**src/rtl/cpu_pkg.sv**
```systemverilog
// -----------------------------------------------------------------------------
// cpu_pkg
// Shared definitions for the 32-bit RISC CPU control path:
//   - IR field bit positions (opcode, Ra, Rb, Rc)
//   - 5-bit opcode encodings
//   - control_sequencer step encoding (T0..T7, HALT)
//   - opcode classification used to select the execute sequence
// -----------------------------------------------------------------------------
package cpu_pkg;

   // IR field positions
   localparam int OP_MSB = 31;
   localparam int OP_LSB = 27;
   localparam int RA_MSB = 26;
   localparam int RA_LSB = 23;
   localparam int RB_MSB = 22;
   localparam int RB_LSB = 19;
   localparam int RC_MSB = 18;
   localparam int RC_LSB = 15;

   // Opcodes
   localparam logic [4:0] OP_LD   = 5'b00000;
   localparam logic [4:0] OP_ST   = 5'b00001;
   localparam logic [4:0] OP_ADD  = 5'b00010;
   localparam logic [4:0] OP_SUB  = 5'b00011;
   localparam logic [4:0] OP_AND  = 5'b00100;
   localparam logic [4:0] OP_OR   = 5'b00101;
   localparam logic [4:0] OP_SHR  = 5'b00110;
   localparam logic [4:0] OP_SHL  = 5'b00111;
   localparam logic [4:0] OP_ROR  = 5'b01000;
   localparam logic [4:0] OP_ROL  = 5'b01001;
   localparam logic [4:0] OP_ADDI = 5'b01010;
   localparam logic [4:0] OP_ANDI = 5'b01011;
   localparam logic [4:0] OP_ORI  = 5'b01100;
   localparam logic [4:0] OP_MUL  = 5'b01101;
   localparam logic [4:0] OP_DIV  = 5'b01110;
   localparam logic [4:0] OP_NEG  = 5'b01111;
   localparam logic [4:0] OP_NOT  = 5'b10000;
   localparam logic [4:0] OP_JR   = 5'b10001;
   localparam logic [4:0] OP_IN   = 5'b10010;
   localparam logic [4:0] OP_MFHI = 5'b10011;
   localparam logic [4:0] OP_MFLO = 5'b10100;
   localparam logic [4:0] OP_NOP  = 5'b10101;
   localparam logic [4:0] OP_HALT = 5'b10110;

   // Sequencer steps
   localparam logic [3:0] ST_T0   = 4'd0;
   localparam logic [3:0] ST_T1   = 4'd1;
   localparam logic [3:0] ST_T2   = 4'd2;
   localparam logic [3:0] ST_T3   = 4'd3;
   localparam logic [3:0] ST_T4   = 4'd4;
   localparam logic [3:0] ST_T5   = 4'd5;
   localparam logic [3:0] ST_T6   = 4'd6;
   localparam logic [3:0] ST_T7   = 4'd7;
   localparam logic [3:0] ST_HALT = 4'd8;

   // Execute-sequence families
   typedef enum logic [2:0] {
      CLS_ALU3,
      CLS_IMM,
      CLS_UNARY,
      CLS_MULDIV,
      CLS_LOAD,
      CLS_STORE,
      CLS_SINGLE,
      CLS_UNDEF
   } op_class_t;

   function automatic op_class_t classify(input logic [4:0] op);
      op_class_t c;
      case (op)
         OP_ADD, OP_SUB, OP_AND, OP_OR,
         OP_SHR, OP_SHL, OP_ROR, OP_ROL:    c = CLS_ALU3;
         OP_ADDI, OP_ANDI, OP_ORI:          c = CLS_IMM;
         OP_NEG, OP_NOT:                    c = CLS_UNARY;
         OP_MUL, OP_DIV:                    c = CLS_MULDIV;
         OP_LD:                             c = CLS_LOAD;
         OP_ST:                             c = CLS_STORE;
         OP_JR, OP_IN, OP_MFHI, OP_MFLO,
         OP_NOP, OP_HALT:                   c = CLS_SINGLE;
         default:                           c = CLS_UNDEF;
      endcase
      return c;
   endfunction

   // Immediate forms reuse the ALU code of their register-register sibling
   function automatic logic [4:0] imm_alu_op(input logic [4:0] op);
      logic [4:0] a;
      case (op)
         OP_ANDI: a = OP_AND;
         OP_ORI:  a = OP_OR;
         default: a = OP_ADD;
      endcase
      return a;
   endfunction

endpackage

```
**src/rtl/reg_select_decoder.sv**
```systemverilog
// -----------------------------------------------------------------------------
// reg_select_decoder
// Turns a 4-bit register number into a 16-bit one-hot select.
//   field   in  4   register number
//   en      in  1   when low the output is all zeros
//   onehot  out 16  bit n high when en=1 and field=n
// -----------------------------------------------------------------------------
module reg_select_decoder (
   input  logic [3:0]  field,
   input  logic        en,
   output logic [15:0] onehot
);

   always_comb begin
      onehot = '0;
      if (en) onehot[field] = 1'b1;
   end

endmodule

```
**src/rtl/control_sequencer.sv**
```systemverilog
// -----------------------------------------------------------------------------
// control_sequencer
// Hardwired control unit for the 32-bit RISC CPU. Steps the fetch (T0-T2) and
// execute (T3-T7) sequences decoded from the IR and drives every datapath
// strobe as a combinational function of the step register and ir.
//
// Ports
//   clock, clear            rising-edge clock, synchronous active-high reset
//   ir[31:0]                IR contents (opcode, Ra, Rb, Rc)
//   mem_ready               memory finished the current Read/Write
//   stop                    halt request, taken at an instruction boundary
//   *out, CSignOut          bus source selects (at most one high)
//   Rout[15:0], Rin[15:0]   one-hot register bus select / load enable
//   MARin..Write            datapath enables and memory strobes
//   alu_op[4:0]             ALU opcode
//   run                     low only in HALT
//   instr_done              one-cycle pulse on the last step of an instruction
//   illegal                 sticky undefined-opcode flag
//
// Build option: define ILLEGAL_TRAP_EN to trap undefined opcodes (10111-11111)
// into HALT with illegal=1; otherwise they execute as nop and illegal is 0.
// -----------------------------------------------------------------------------
module control_sequencer
   import cpu_pkg::*;
(
   input  logic        clock,
   input  logic        clear,
   input  logic [31:0] ir,
   input  logic        mem_ready,
   input  logic        stop,
   output logic        PCout,
   output logic        Zhighout,
   output logic        Zlowout,
   output logic        MDRout,
   output logic        HIout,
   output logic        LOout,
   output logic        Yout,
   output logic        InPortout,
   output logic        CSignOut,
   output logic [15:0] Rout,
   output logic [15:0] Rin,
   output logic        MARin,
   output logic        PCin,
   output logic        MDRin,
   output logic        IRin,
   output logic        Yin,
   output logic        HIin,
   output logic        LOin,
   output logic        ZHighIn,
   output logic        ZLowIn,
   output logic        IncPC,
   output logic        Read,
   output logic        Write,
   output logic [4:0]  alu_op,
   output logic        run,
   output logic        instr_done,
   output logic        illegal
);

   logic [3:0] state;
   logic [3:0] state_nxt;
   logic [4:0] opcode;
   logic [3:0] ra, rb, rc;
   op_class_t  cls;
   logic       rout_en;
   logic [3:0] rout_field;
   logic       rin_en;
   logic       done;
   logic       halt_req;
   logic       ir_unused;

   assign opcode    = ir[OP_MSB:OP_LSB];
   assign ra        = ir[RA_MSB:RA_LSB];
   assign rb        = ir[RB_MSB:RB_LSB];
   assign rc        = ir[RC_MSB:RC_LSB];
   assign cls       = classify(opcode);
   assign ir_unused = ^ir[RC_LSB-1:0];

`ifdef ILLEGAL_TRAP_EN
   logic illegal_set;
   logic illegal_q;
`endif

   // Step decode: everything stays 0 while clear is high so an abort never
   // leaves a partial strobe on the datapath.
   always_comb begin
      PCout      = 1'b0;
      Zhighout   = 1'b0;
      Zlowout    = 1'b0;
      MDRout     = 1'b0;
      HIout      = 1'b0;
      LOout      = 1'b0;
      Yout       = 1'b0;
      InPortout  = 1'b0;
      CSignOut   = 1'b0;
      MARin      = 1'b0;
      PCin       = 1'b0;
      MDRin      = 1'b0;
      IRin       = 1'b0;
      Yin        = 1'b0;
      HIin       = 1'b0;
      LOin       = 1'b0;
      ZHighIn    = 1'b0;
      ZLowIn     = 1'b0;
      IncPC      = 1'b0;
      Read       = 1'b0;
      Write      = 1'b0;
      alu_op     = 5'd0;
      rout_en    = 1'b0;
      rout_field = ra;
      rin_en     = 1'b0;
      done       = 1'b0;
      halt_req   = 1'b0;
      state_nxt  = state;
`ifdef ILLEGAL_TRAP_EN
      illegal_set = 1'b0;
`endif
      if (!clear) begin
         case (state)
            ST_T0: begin
               PCout = 1'b1; MARin = 1'b1; IncPC = 1'b1;
               state_nxt = ST_T1;
            end
            ST_T1: begin
               Read = 1'b1; MDRin = 1'b1;
               if (mem_ready) state_nxt = ST_T2;
            end
            ST_T2: begin
               MDRout = 1'b1; IRin = 1'b1;
               state_nxt = ST_T3;
            end
            ST_T3: begin
               case (cls)
                  CLS_ALU3, CLS_IMM, CLS_LOAD, CLS_STORE: begin
                     rout_en = 1'b1; rout_field = rb; Yin = 1'b1;
                     state_nxt = ST_T4;
                  end
                  CLS_UNARY: begin
                     rout_en = 1'b1; rout_field = rb;
                     alu_op = opcode; ZLowIn = 1'b1;
                     state_nxt = ST_T4;
                  end
                  CLS_MULDIV: begin
                     rout_en = 1'b1; rout_field = ra; Yin = 1'b1;
                     state_nxt = ST_T4;
                  end
                  CLS_SINGLE: begin
                     done = 1'b1;
                     case (opcode)
                        OP_JR:   begin rout_en = 1'b1; PCin = 1'b1; end
                        OP_IN:   begin InPortout = 1'b1; rin_en = 1'b1; end
                        OP_MFHI: begin HIout = 1'b1; rin_en = 1'b1; end
                        OP_MFLO: begin LOout = 1'b1; rin_en = 1'b1; end
                        OP_HALT: halt_req = 1'b1;
                        default: ;
                     endcase
                  end
                  default: begin
`ifdef ILLEGAL_TRAP_EN
                     illegal_set = 1'b1;
                     state_nxt   = ST_HALT;
`else
                     done = 1'b1;
`endif
                  end
               endcase
            end
            ST_T4: begin
               state_nxt = ST_T5;
               case (cls)
                  CLS_ALU3: begin
                     rout_en = 1'b1; rout_field = rc;
                     alu_op = opcode; ZLowIn = 1'b1;
                  end
                  CLS_IMM: begin
                     CSignOut = 1'b1; alu_op = imm_alu_op(opcode); ZLowIn = 1'b1;
                  end
                  CLS_UNARY: begin
                     Zlowout = 1'b1; rin_en = 1'b1; done = 1'b1;
                  end
                  CLS_MULDIV: begin
                     rout_en = 1'b1; rout_field = rb; alu_op = opcode;
                     ZHighIn = 1'b1; ZLowIn = 1'b1;
                  end
                  CLS_LOAD, CLS_STORE: begin
                     CSignOut = 1'b1; alu_op = OP_ADD; ZLowIn = 1'b1;
                  end
                  default: state_nxt = ST_T0;
               endcase
            end
            ST_T5: begin
               state_nxt = ST_T6;
               case (cls)
                  CLS_ALU3, CLS_IMM: begin
                     Zlowout = 1'b1; rin_en = 1'b1; done = 1'b1;
                  end
                  CLS_MULDIV:          begin Zlowout = 1'b1; LOin = 1'b1; end
                  CLS_LOAD, CLS_STORE: begin Zlowout = 1'b1; MARin = 1'b1; end
                  default:             state_nxt = ST_T0;
               endcase
            end
            ST_T6: begin
               state_nxt = ST_T7;
               case (cls)
                  CLS_MULDIV: begin Zhighout = 1'b1; HIin = 1'b1; done = 1'b1; end
                  CLS_LOAD: begin
                     Read = 1'b1; MDRin = 1'b1;
                     if (!mem_ready) state_nxt = ST_T6;
                  end
                  CLS_STORE: begin rout_en = 1'b1; MDRin = 1'b1; end
                  default:   state_nxt = ST_T0;
               endcase
            end
            ST_T7: begin
               state_nxt = ST_T0;
               case (cls)
                  CLS_LOAD: begin MDRout = 1'b1; rin_en = 1'b1; done = 1'b1; end
                  CLS_STORE: begin
                     Write = 1'b1;
                     if (mem_ready) done = 1'b1;
                     else           state_nxt = ST_T7;
                  end
                  default: ;
               endcase
            end
            ST_HALT: ;
            default: state_nxt = ST_T0;
         endcase
         // Instruction boundary: the only place stop is looked at.
         if (done) state_nxt = (stop || halt_req) ? ST_HALT : ST_T0;
      end
   end

   assign instr_done = done;
   assign run        = clear || (state != ST_HALT);

   reg_select_decoder u_rout_dec (
      .field  (rout_field),
      .en     (rout_en),
      .onehot (Rout)
   );

   reg_select_decoder u_rin_dec (
      .field  (ra),
      .en     (rin_en),
      .onehot (Rin)
   );

   always_ff @(posedge clock) begin
      if (clear) state <= ST_T0;
      else       state <= state_nxt;
   end

`ifdef ILLEGAL_TRAP_EN
   always_ff @(posedge clock) begin
      if (clear)            illegal_q <= 1'b0;
      else if (illegal_set) illegal_q <= 1'b1;
   end
   assign illegal = illegal_q && !clear;
`else
   assign illegal = 1'b0;
`endif

endmodule

```
**config.mk**
```make
export PLATFORM = ihp-sg13g2
export DESIGN_NAME = control_sequencer
export DESIGN_NICKNAME = d
export VERILOG_FILES = /design/src/rtl/cpu_pkg.sv /design/src/rtl/reg_select_decoder.sv /design/src/rtl/control_sequencer.sv
export SDC_FILE = /design/constraint.sdc
export NUM_CORES = 1
export LEC_CHECK = 0
export BUFFER_PORTS_ARGS = -buffer_cell sg13g2_buf_2
export CORE_ASPECT_RATIO = 0.7
export CORE_MARGIN = 24
export CORE_UTILIZATION = 39
export CTS_BUF_LIST = sg13g2_buf_16
export DETAILED_ROUTE_END_ITERATION = 10
export MAX_ROUTING_LAYER = Metal4
export PLACE_DENSITY = 0.7
export SLEW_MARGIN = 40
export SYNTH_ARGS = -nofsm -noshare
export SYNTH_HDL_FRONTEND = slang
export SYNTH_HIERARCHICAL = 1
export SYNTH_SLANG_ARGS = --single-unit
```
**constraint.sdc**
```tcl
create_clock -name clock -period 2.4 [get_ports clock]
set_clock_uncertainty 0.15 [all_clocks]
set_input_delay 0.36 -clock clock [delete_from_list [all_inputs] [get_ports clock]]
set_output_delay 0.36 -clock clock [all_outputs]
set_load 0.05 [all_outputs]
```
-- Yosys cells after proc, flatten, opt, wreduce, memory -nomap -nowiden
Memories as Yosys holds them, arrays and structs flattened.
Cells that the tools add are included.
- memories kept: 1
- flip-flop bits (word level): 4
- input port bits: 36
- ROM bits: 96
- mux-type cells: 96
- order comparisons: 4
- eq/ne operators: 25
- reduce and logical (&&, ||, !) cells: 16
- memories (name ; words ; bits a word ; rd ports ; clocked after Yosys merged registers in ; write ports ; line ; text):
    (no name shown) ; 32 ; 3 ; 1 ; 0 ; 0 ; cpu_pkg.sv:71 ; case (op)
- operators with widths (operator ; count):
    1-bit two-way mux ; 62
    4-bit case mux with 9 select lines ; 1
    16-bit two-way mux ; 2
    5-bit equality test, second input constant ; 5
    4-bit two-way mux ; 6
    4-bit by 3-bit equality test with 1-bit output, second input constant ; 4
    1-bit case mux with 2 select lines ; 8
    4-bit case mux with 2 select lines ; 2
    5-bit case mux with 3 select lines ; 1
    3-bit two-way mux ; 4
    3-bit case mux with 2 select lines ; 2
    5-bit by 4-bit equality test with 1-bit output, second input constant ; 2
    4-bit by 5-bit less-than comparator with 1-bit output, second input constant ; 2
    5-bit two-way mux ; 2
    5-bit case mux with 2 select lines ; 1
    5-bit OR reduction ; 2
    3-bit equality test, second input constant ; 3
    1-bit demux with 4-bit select ; 2
    4-bit by 2-bit equality test with 1-bit output, second input constant ; 2
    4-bit by 1-bit >= comparator with 1-bit output, second input constant ; 2
    2-bit OR reduction ; 4
    3-bit by 2-bit equality test with 1-bit output, second input constant ; 2
    3-bit inequality test, second input constant ; 2
    3-bit OR reduction ; 2
    14 further kinds ; 16

-- Longest topological paths before layout
Gate-level depths: netlist of run 1.
An unclocked memory read counts as a cell.
- depth in word-level cells: 11
- depth in mapped cells: 9
- gate-level depth less buffers: 7

-- Modules after synthesis
The synthesis of run 1 kept the hierarchy.
- modules (own cells, without submodules) (module ; cells each ; area each (µm²) ; instances):
    control_sequencer ; 201 ; 2033.8 ; 1
    reg_select_decoder ; 23 ; 214.1 ; 2

-- Worst setup path after synthesis of run 1
No wires, ideal clock.
- kind: input to output
- start: in ir[27]
- end: out Rout[3]
- path buffers: 1
- setup slack: -0.159 ns
- arrival: 2.049 ns
- stages on the path: 8
- cells stage by stage: buf_2 nand2b_1 a21o_1 nor2_1 o21ai_1 nand3_1 nand3_1 nor3_1
- cells in the longest elaborated chain, start to end: 11
- elaborated cells on any way between the ends: 28
- classes of those cells: order compare: 2; eq/ne: 7; mux: 13; reduce/logical: 5; memory: 1
- RTL lines (item ; line ; text):
    from (decl) ; control_sequencer.sv:28 ; input logic [31:0] ir,
    memory 32 x 3 bit * ; -- ;
    3-bit by 2-bit equality test with 1-bit output (tied with other cells) ; control_sequencer.sv:133 ; case (cls)
    5-bit OR reduction (no source line) ; -- ;
    4-bit two-way mux ; control_sequencer.sv:133 ;
    4-bit case mux with 2 select lines * ; control_sequencer.sv:119 ; case (state)
    4-bit two-way mux * ; control_sequencer.sv:118 ; if (!clear) begin
    net rout_field[0] ; control_sequencer.sv:66 ; logic [3:0] rout_field;
    4-bit by 5-bit less-than comparator with 1-bit output (implied by the code) or 4-bit by 1-bit >= comparator with 1-bit output (tied branches) ; reg_select_decoder.sv:16 ; if (en) onehot[field] = 1'b1;
    1-bit logical AND (implied by the code) ; reg_select_decoder.sv:16 ;
    1-bit two-way mux (implied by the code) ; reg_select_decoder.sv:16 ;
    1-bit demux with 4-bit select * ; reg_select_decoder.sv:16 ;
    16-bit two-way mux * ; reg_select_decoder.sv:16 ;
    to (decl) ; control_sequencer.sv:40 ; output logic [15:0] Rout,
Mark *: on every way through the listed nets, which the timed path passes. The rest lies on a longest branch.

-- Worst setup path in the final report of run 1
- start: in ir[29]
- end: out Rin[13]
- cells in the longest elaborated chain, start to end: 7
- elaborated cells on any way between the ends: 19
- classes of those cells: eq/ne: 7; mux: 8; reduce/logical: 3; memory: 1
- RTL lines (item ; line ; text):
    memory 32 x 3 bit or 5-bit equality test (tied branches) ; -- ;
    3-bit by 1-bit equality test with 1-bit output (tied with other cells) ; control_sequencer.sv:193 ; case (cls)
    2-bit OR reduction or 1-bit two-way mux (tied branches) ; -- ;
    1-bit two-way mux (on tied branches) ; control_sequencer.sv:193, control_sequencer.sv:133 ;
    1-bit case mux with 4 select lines * ; control_sequencer.sv:119 ;
    1-bit two-way mux * ; control_sequencer.sv:118 ;
    net rin_en ; control_sequencer.sv:67 ; logic rin_en;
    16-bit two-way mux * ; reg_select_decoder.sv:16 ;
    to (decl) ; control_sequencer.sv:41 ; output logic [15:0] Rin,
Marked as above.

==> results of run 1 <==
-- metal layers --
| layer | share of wire, % | vias to the layer above |
|---|---|---|
| Metal4 | 2.4 | 0 |
| Metal3 | 50 | 48 |
| Metal5 | 0 | - |
| Metal1 | - | 1091 |
| Metal2 | 47 | 982 |
-- power by group through the flow --
stage	clock network (mW)	registers (mW)	logic, mW
CTS	0.220	0.137	0.365
floorplan	0	0.130	0.269
global placement	0	0.137	0.362
global route	0.226	0.142	0.413
finish	0.219	0.138	0.380
detailed placement	0	0.137	0.363
-- cell type report --
type                       count  area (µm²)
inverter                       5        27.2
multi-input combinational    220        2100
clock buffer                   3         136
fill                         357        2180
timing repair buffer         115        1030
tie                            6        43.5
sequential                     4         196
-- stage by stage --
step           setup WS [ns]  cells  util, %  area [µm²]
2_1_floorplan        -0.0441    251        -        2490
3_3_place_gp           0.106    341     57.0        3260
3_5_place_dp          0.0466    341     57.0        3260
4_1_cts               0.0430    344     59.4        3390
5_1_grt              -0.0969    353     61.9        3540
6_report            -0.00880    353     61.9        3540
-- cells in the final DEF, fill, tap and decap left out, drive strengths merged --
cell type  instances
buf              118
nor2              42
nand3             23
a21oi             22
nor3              21
nand2             19
nand2b            15
o21ai             14
or2                9
nor4               9
and2               7
nand3b             7
a21o               6
inv                5
nand4              5
a22oi              4
or3                4
dfrbpq             4
tiehi              4
nor2b              3
a221oi             3
or4                2
mux2               2
tielo              2
and3               1
xnor2              1
and4               1
-- worst max path at each step --
stage                start      end  slack, ns  cells past startpoint
floorplan           ir[27]  Rout[0]      -0.04                      7
global placement    ir[29]  Rout[4]       0.11                     10
detailed placement  ir[29]  Rout[2]       0.05                     10
CTS                 ir[29]  Rout[2]       0.04                     10
global route        ir[29]  Rin[13]       -0.1                     10
finish              ir[29]  Rin[13]     -0.009                     10
-- cell families (layout without fill, tap and decap cells) --
| group | after synthesis | in the layout | share of synthesized area (%) |
|---|---|---|---|
| other | 2 | 6 | 0.590 |
| buffers and inverters | 21 | 123 | 7.22 |
| AND/OR/NAND/NOR | 168 | 168 | 62.2 |
| multiplexers | 2 | 2 | 1.47 |
| AO/OA/AOI/OAI | 49 | 49 | 20.0 |
| XOR/XNOR | 1 | 1 | 0.590 |
| flip-flops | 4 | 4 | 7.96 |
-- what timing repair did --
item / in CTS / in global routing
resized for setup: 0 / 10
hold endpoints to repair: 0 / 0
setup buffers: 0 / 9
setup endpoints to repair: 0 / 26
-- worst max-delay path, cell delays in order --
cell and delay [ns]:
buf_2 0.09, buf_2 0.11, or4_1 0.24, nor3_1 0.15
a22oi_1 0.12, nand3_1 0.07, nor2b_1 0.18, nand3b_1 0.24
nor2_1 0.14, buf_2 0.19
==> impl_metrics.toml, run 1 <==
[outcome]
status = "finished with violations"
violations = "negative setup slack"

[clocking]
cts_buffers = 3
ctsHtreeMaxLevel = 1
clockRootBuffer = "buf_16"
tritoncts = "done"
ctsHoldBuffers = 0
cts_max_path_buffers = 2
path_clk_slew_ns = 0.02
clk-insertion-delay-late_ns = 0.12
cts.sinks = 4

[pwr]
p_comb_share_pct = 51.5
p_sw_mw = 0.320
switching_share_pct = 43.4
peakVddDrop_v = 0.00323
pwr-share-seq_pct = 18.7
p_clk_share_pct = 29.7
p_total_mw = 0.737
intPower_mw = 0.417
powerDensity_nw_per_um2 = 208
p_leak_nw = 150

[floorplanning]
fp.dieW_um = 143
io_pins = 97
tap_cells = 0
rows = 16
die_y_um = 114
core_area_um2 = 5720
start_util_pct = 43.1
die-area_um2 = 16400

[synthesis]
yosysMostFrequentCell = "nor2_1"
synth-main-ff-cell = "dfrbpq_1"
avgSynthCellArea_um2 = 9.97
synth_top_area_share_pct = 12.1
synth-seq-cells = 4
yosysSeqAreaShare_pct = 7.96
synth.area.top_cells = "nor2_1 (12%), nand3_1 (8.5%), a21oi_1 (8.1%)"
ys_warn_count = 5
netlist_area_um2 = 2460
yosys.area.top_type = "nor2_1"
netlist_instances = 247
synthTopCellsByCount = "nor2_1 (41), nand3_1 (23), a21oi_1 (22)"
synth_cell_types = 33

[place]
port_buffers = 79
gp_congestion = 0.634
dp_hpwl_um = 7750

[setup_path]
r2r-start = "state[3]"
worstPathArrival_ns = 1.90
r2r_end = "state[0]"
cp-start-kind = "input port"
r2r_cells = 6
crit_path_max_fanout = 7
critical_path_class = "input port to output pin"
crit_path_end_kind = "output pin"
r2r_setup_slack_ns = 0.84
worstPathRequired_ns = 1.89

[route]
wl_per_cell_um = 26.1
postRouteAntennaNets = 0
wl_metal3_um = 4610
drc = 0
wl_metal4_um = 221
via_per_inst = 6.01
wl_metal2_um = 4370
firstDrtPassIters = 4
drtIter0Drc = 156
vias = 2121
postRouteWirelength_um = 9200

[timing]
fanout_violations = 0
slew_violations = 0
fin_ws_ns = -0.00880
max_freq_mhz = 415
fin_setup_tns_ns = -0.00880
setup_viol = 1
fin_crit_sh_pct = 100
finalCriticalPeriod_ns = 2.41
holdWs_ns = 0.302
worst_pin_slew_ns = 0.225
max_slew_margin_pct = 91.0
hold_viol = 0

[final_layout]
fin_nets = 391
layout-drive-gt1-share_pct = 29.2
largest_reg_flops = 4
syn_to_final_growth_pct = 43.7
num_antenna_cells = 0
biggestRegsByFlops = "state (4)"
regMostFlops = "state"

[flow_run]
cap_violations = 0

[grt]
grt_util_all_layers_pct = 9.95
grt_start_max_net_pins = 9
grt_use_metal4_pct = 0
first_global_vias = 2079
overflow = 0
grt_pass1_wl_um = 13200
antenna_found_initial = 0
grtUsagemetal3_pct = 13.0
metal2_usage_pct = 15.9
grt_most_used_layer = "Metal2"

[min_path]
min_to = "state[3]"
worstHoldPathType = "register to register"
worstHoldPathCells = 2
min_from = "state[3]"
No activity file was read; power rests on OpenSTA's default activity.
==> run 2: changes to the inputs <==
--- a/config.mk
+++ b/config.mk
@@ -13,6 +13,7 @@
 export DETAILED_ROUTE_END_ITERATION = 10
 export MAX_ROUTING_LAYER = Metal4
 export PLACE_DENSITY = 0.7
+export SETUP_SLACK_MARGIN = 0.3
 export SLEW_MARGIN = 40
 export SYNTH_ARGS = -nofsm -noshare
 export SYNTH_HDL_FRONTEND = slang
==> run 2 against run 1 <==
Effect of this change:
- the flow still finishes with violations (negative setup slack)
- register-to-register slack got worse by 0.08 ns
- cell count rose by 16%
- critical endpoint is now Rout[7]
- sequential cell count unchanged
- clock power about the same
==> impl_metrics.toml, run 2 (synthesis results as in run 1) <==
[floorplanning]
io_pins = 97
die-area_um2 = 16400
tap_cells = 0
core_area_um2 = 5720
start_util_pct = 43.1
die_y_um = 114
rows = 16
fp.dieW_um = 143

[setup_path]
cp-start-kind = "input port"
worstPathArrival_ns = 1.90
critical_path_class = "input port to output pin"
r2r_end = "state[0]"
r2r-start = "state[3]"
r2r_setup_slack_ns = 0.76
crit_path_max_fanout = 7
r2r_cells = 8
crit_path_end_kind = "output pin"
worstPathRequired_ns = 1.89

[min_path]
worstHoldPathCells = 2
min_from = "state[3]"
worstHoldPathType = "register to register"
min_to = "state[3]"

[clocking]
cts_buffers = 3
cts.sinks = 4
clk-insertion-delay-late_ns = 0.12
ctsHtreeMaxLevel = 1
ctsHoldBuffers = 0
clockRootBuffer = "buf_16"
path_clk_slew_ns = 0.02
tritoncts = "done"
cts_max_path_buffers = 2

[route]
wl_metal2_um = 6110
wl_metal4_um = 2870
wl_per_cell_um = 36.5
firstDrtPassIters = 5
wl_metal3_um = 6040
postRouteAntennaNets = 0
vias = 3046
postRouteWirelength_um = 15000
drtIter0Drc = 635
drc = 0
top_layer = "Metal4"
via_per_inst = 7.41

[place]
dpl_cell_area_um2 = 3420
dp_hpwl_um = 7800
gp_congestion = 0.637
port_buffers = 79

[final_layout]
mostFrequentLayoutCells = "buf_2 (63), buf_1 (59), buf_8 (36), nor2_2 (24), nand3_1 (23)"
syn_to_final_growth_pct = 103
layout-drive-gt1-share_pct = 42.8
fin_nets = 449
mostFrequentLayoutCell = "buf_2"
num_antenna_cells = 0
final_cell_area_um2 = 5010
regMostFlops = "state"
biggestRegsByFlops = "state (4)"
largest_reg_flops = 4

[pwr]
peakVddDrop_v = 0.00490
p_total_mw = 0.887
powerDensity_nw_per_um2 = 177
p_leak_nw = 116

[grt]
grt_util_all_layers_pct = 12.3
grt_start_max_net_pins = 9
first_global_vias = 2503
overflow = 0
antenna_found_initial = 0
grt_pass1_wl_um = 16500

[timing]
max_slew_margin_pct = 87.2
fanout_violations = 0
setup_viol = 1
fin_crit_sh_pct = 100
worst_pin_slew_ns = 0.320
hold_viol = 0
fin_ws_ns = -0.00574
slew_violations = 0
max_freq_mhz = 416
finalCriticalPeriod_ns = 2.41
rsz0062_at_grt = "true"

[outcome]
status = "finished with violations"
violations = "negative setup slack"

[flow_run]
cap_violations = 0
-- run 2: worst max path at each step --
stage,start,end,slack (ns),cells after the start
2_1_floorplan,ir[28],Rout[9],0.12,8
3_3_place_gp,ir[29],Rin[0],0.14,10
3_5_place_dp,ir[29],Rout[7],0.05,10
4_1_cts,ir[29],Rout[12],0.28,11
5_1_grt,state[2],Rout[7],-0.03,9
6_report,ir[30],Rout[7],-0.006,12
-- run 2: repair_timing --
item | in CTS | in global routing
pin swaps | 26 | 40
setup buffers | 44 | 17
endpoints found under the setup margin | 32 | 34
resized for setup | 57 | 93
-- run 2: metal layers --
layer   vias up  track usage [%]
Metal5        -                -
Metal4        0             1.19
Metal3      445             14.6
Metal2     1395             20.4
Metal1     1206                -
-- run 2: final cells by class --
cell class                 instances  area, µm²
clock buffer                       3        136
inverter                           5       29.0
tie                                6       43.5
multi-input combinational        220       2320
timing repair buffer             173       2280
fill                             164        713
sequential                         4        196
-- run 2: metrics by stage --
| stage | std cells | setup slack, ns | hold slack [ns] | util [%] | TNS, ns |
|---|---|---|---|---|---|
| after global placement | 347 | 0.137 | 0.258 | 59.7 | 0 |
| final | 411 | -0.00574 | 0.336 | 87.5 | -0.00574 |
| after floorplan | 251 | 0.121 | 0.241 | - | 0 |
| after CTS | 394 | 0.276 | 0.284 | 75.3 | 0 |
| after detailed placement | 347 | 0.0548 | 0.262 | 59.7 | 0 |
| after global routing | 411 | -0.0346 | 0.351 | 87.5 | -0.106 |
-- run 2: power breakdown --
group          switching, mW  internal (mW)
Clock                 0.0400          0.181
Sequential            0.0213          0.116
Combinational          0.345          0.182
-- run 2: critical path, stage by stage --
cell and delay [ns]:
buf_16 0.06, buf_16 0.07, buf_2 0.09, nor3_1 0.21, nand2_1 0.16, nor2_1 0.11, a21oi_1 0.06, a21oi_2 0.15
nand3_1 0.20, buf_1 0.13, nor2_1 0.15, buf_8 0.14
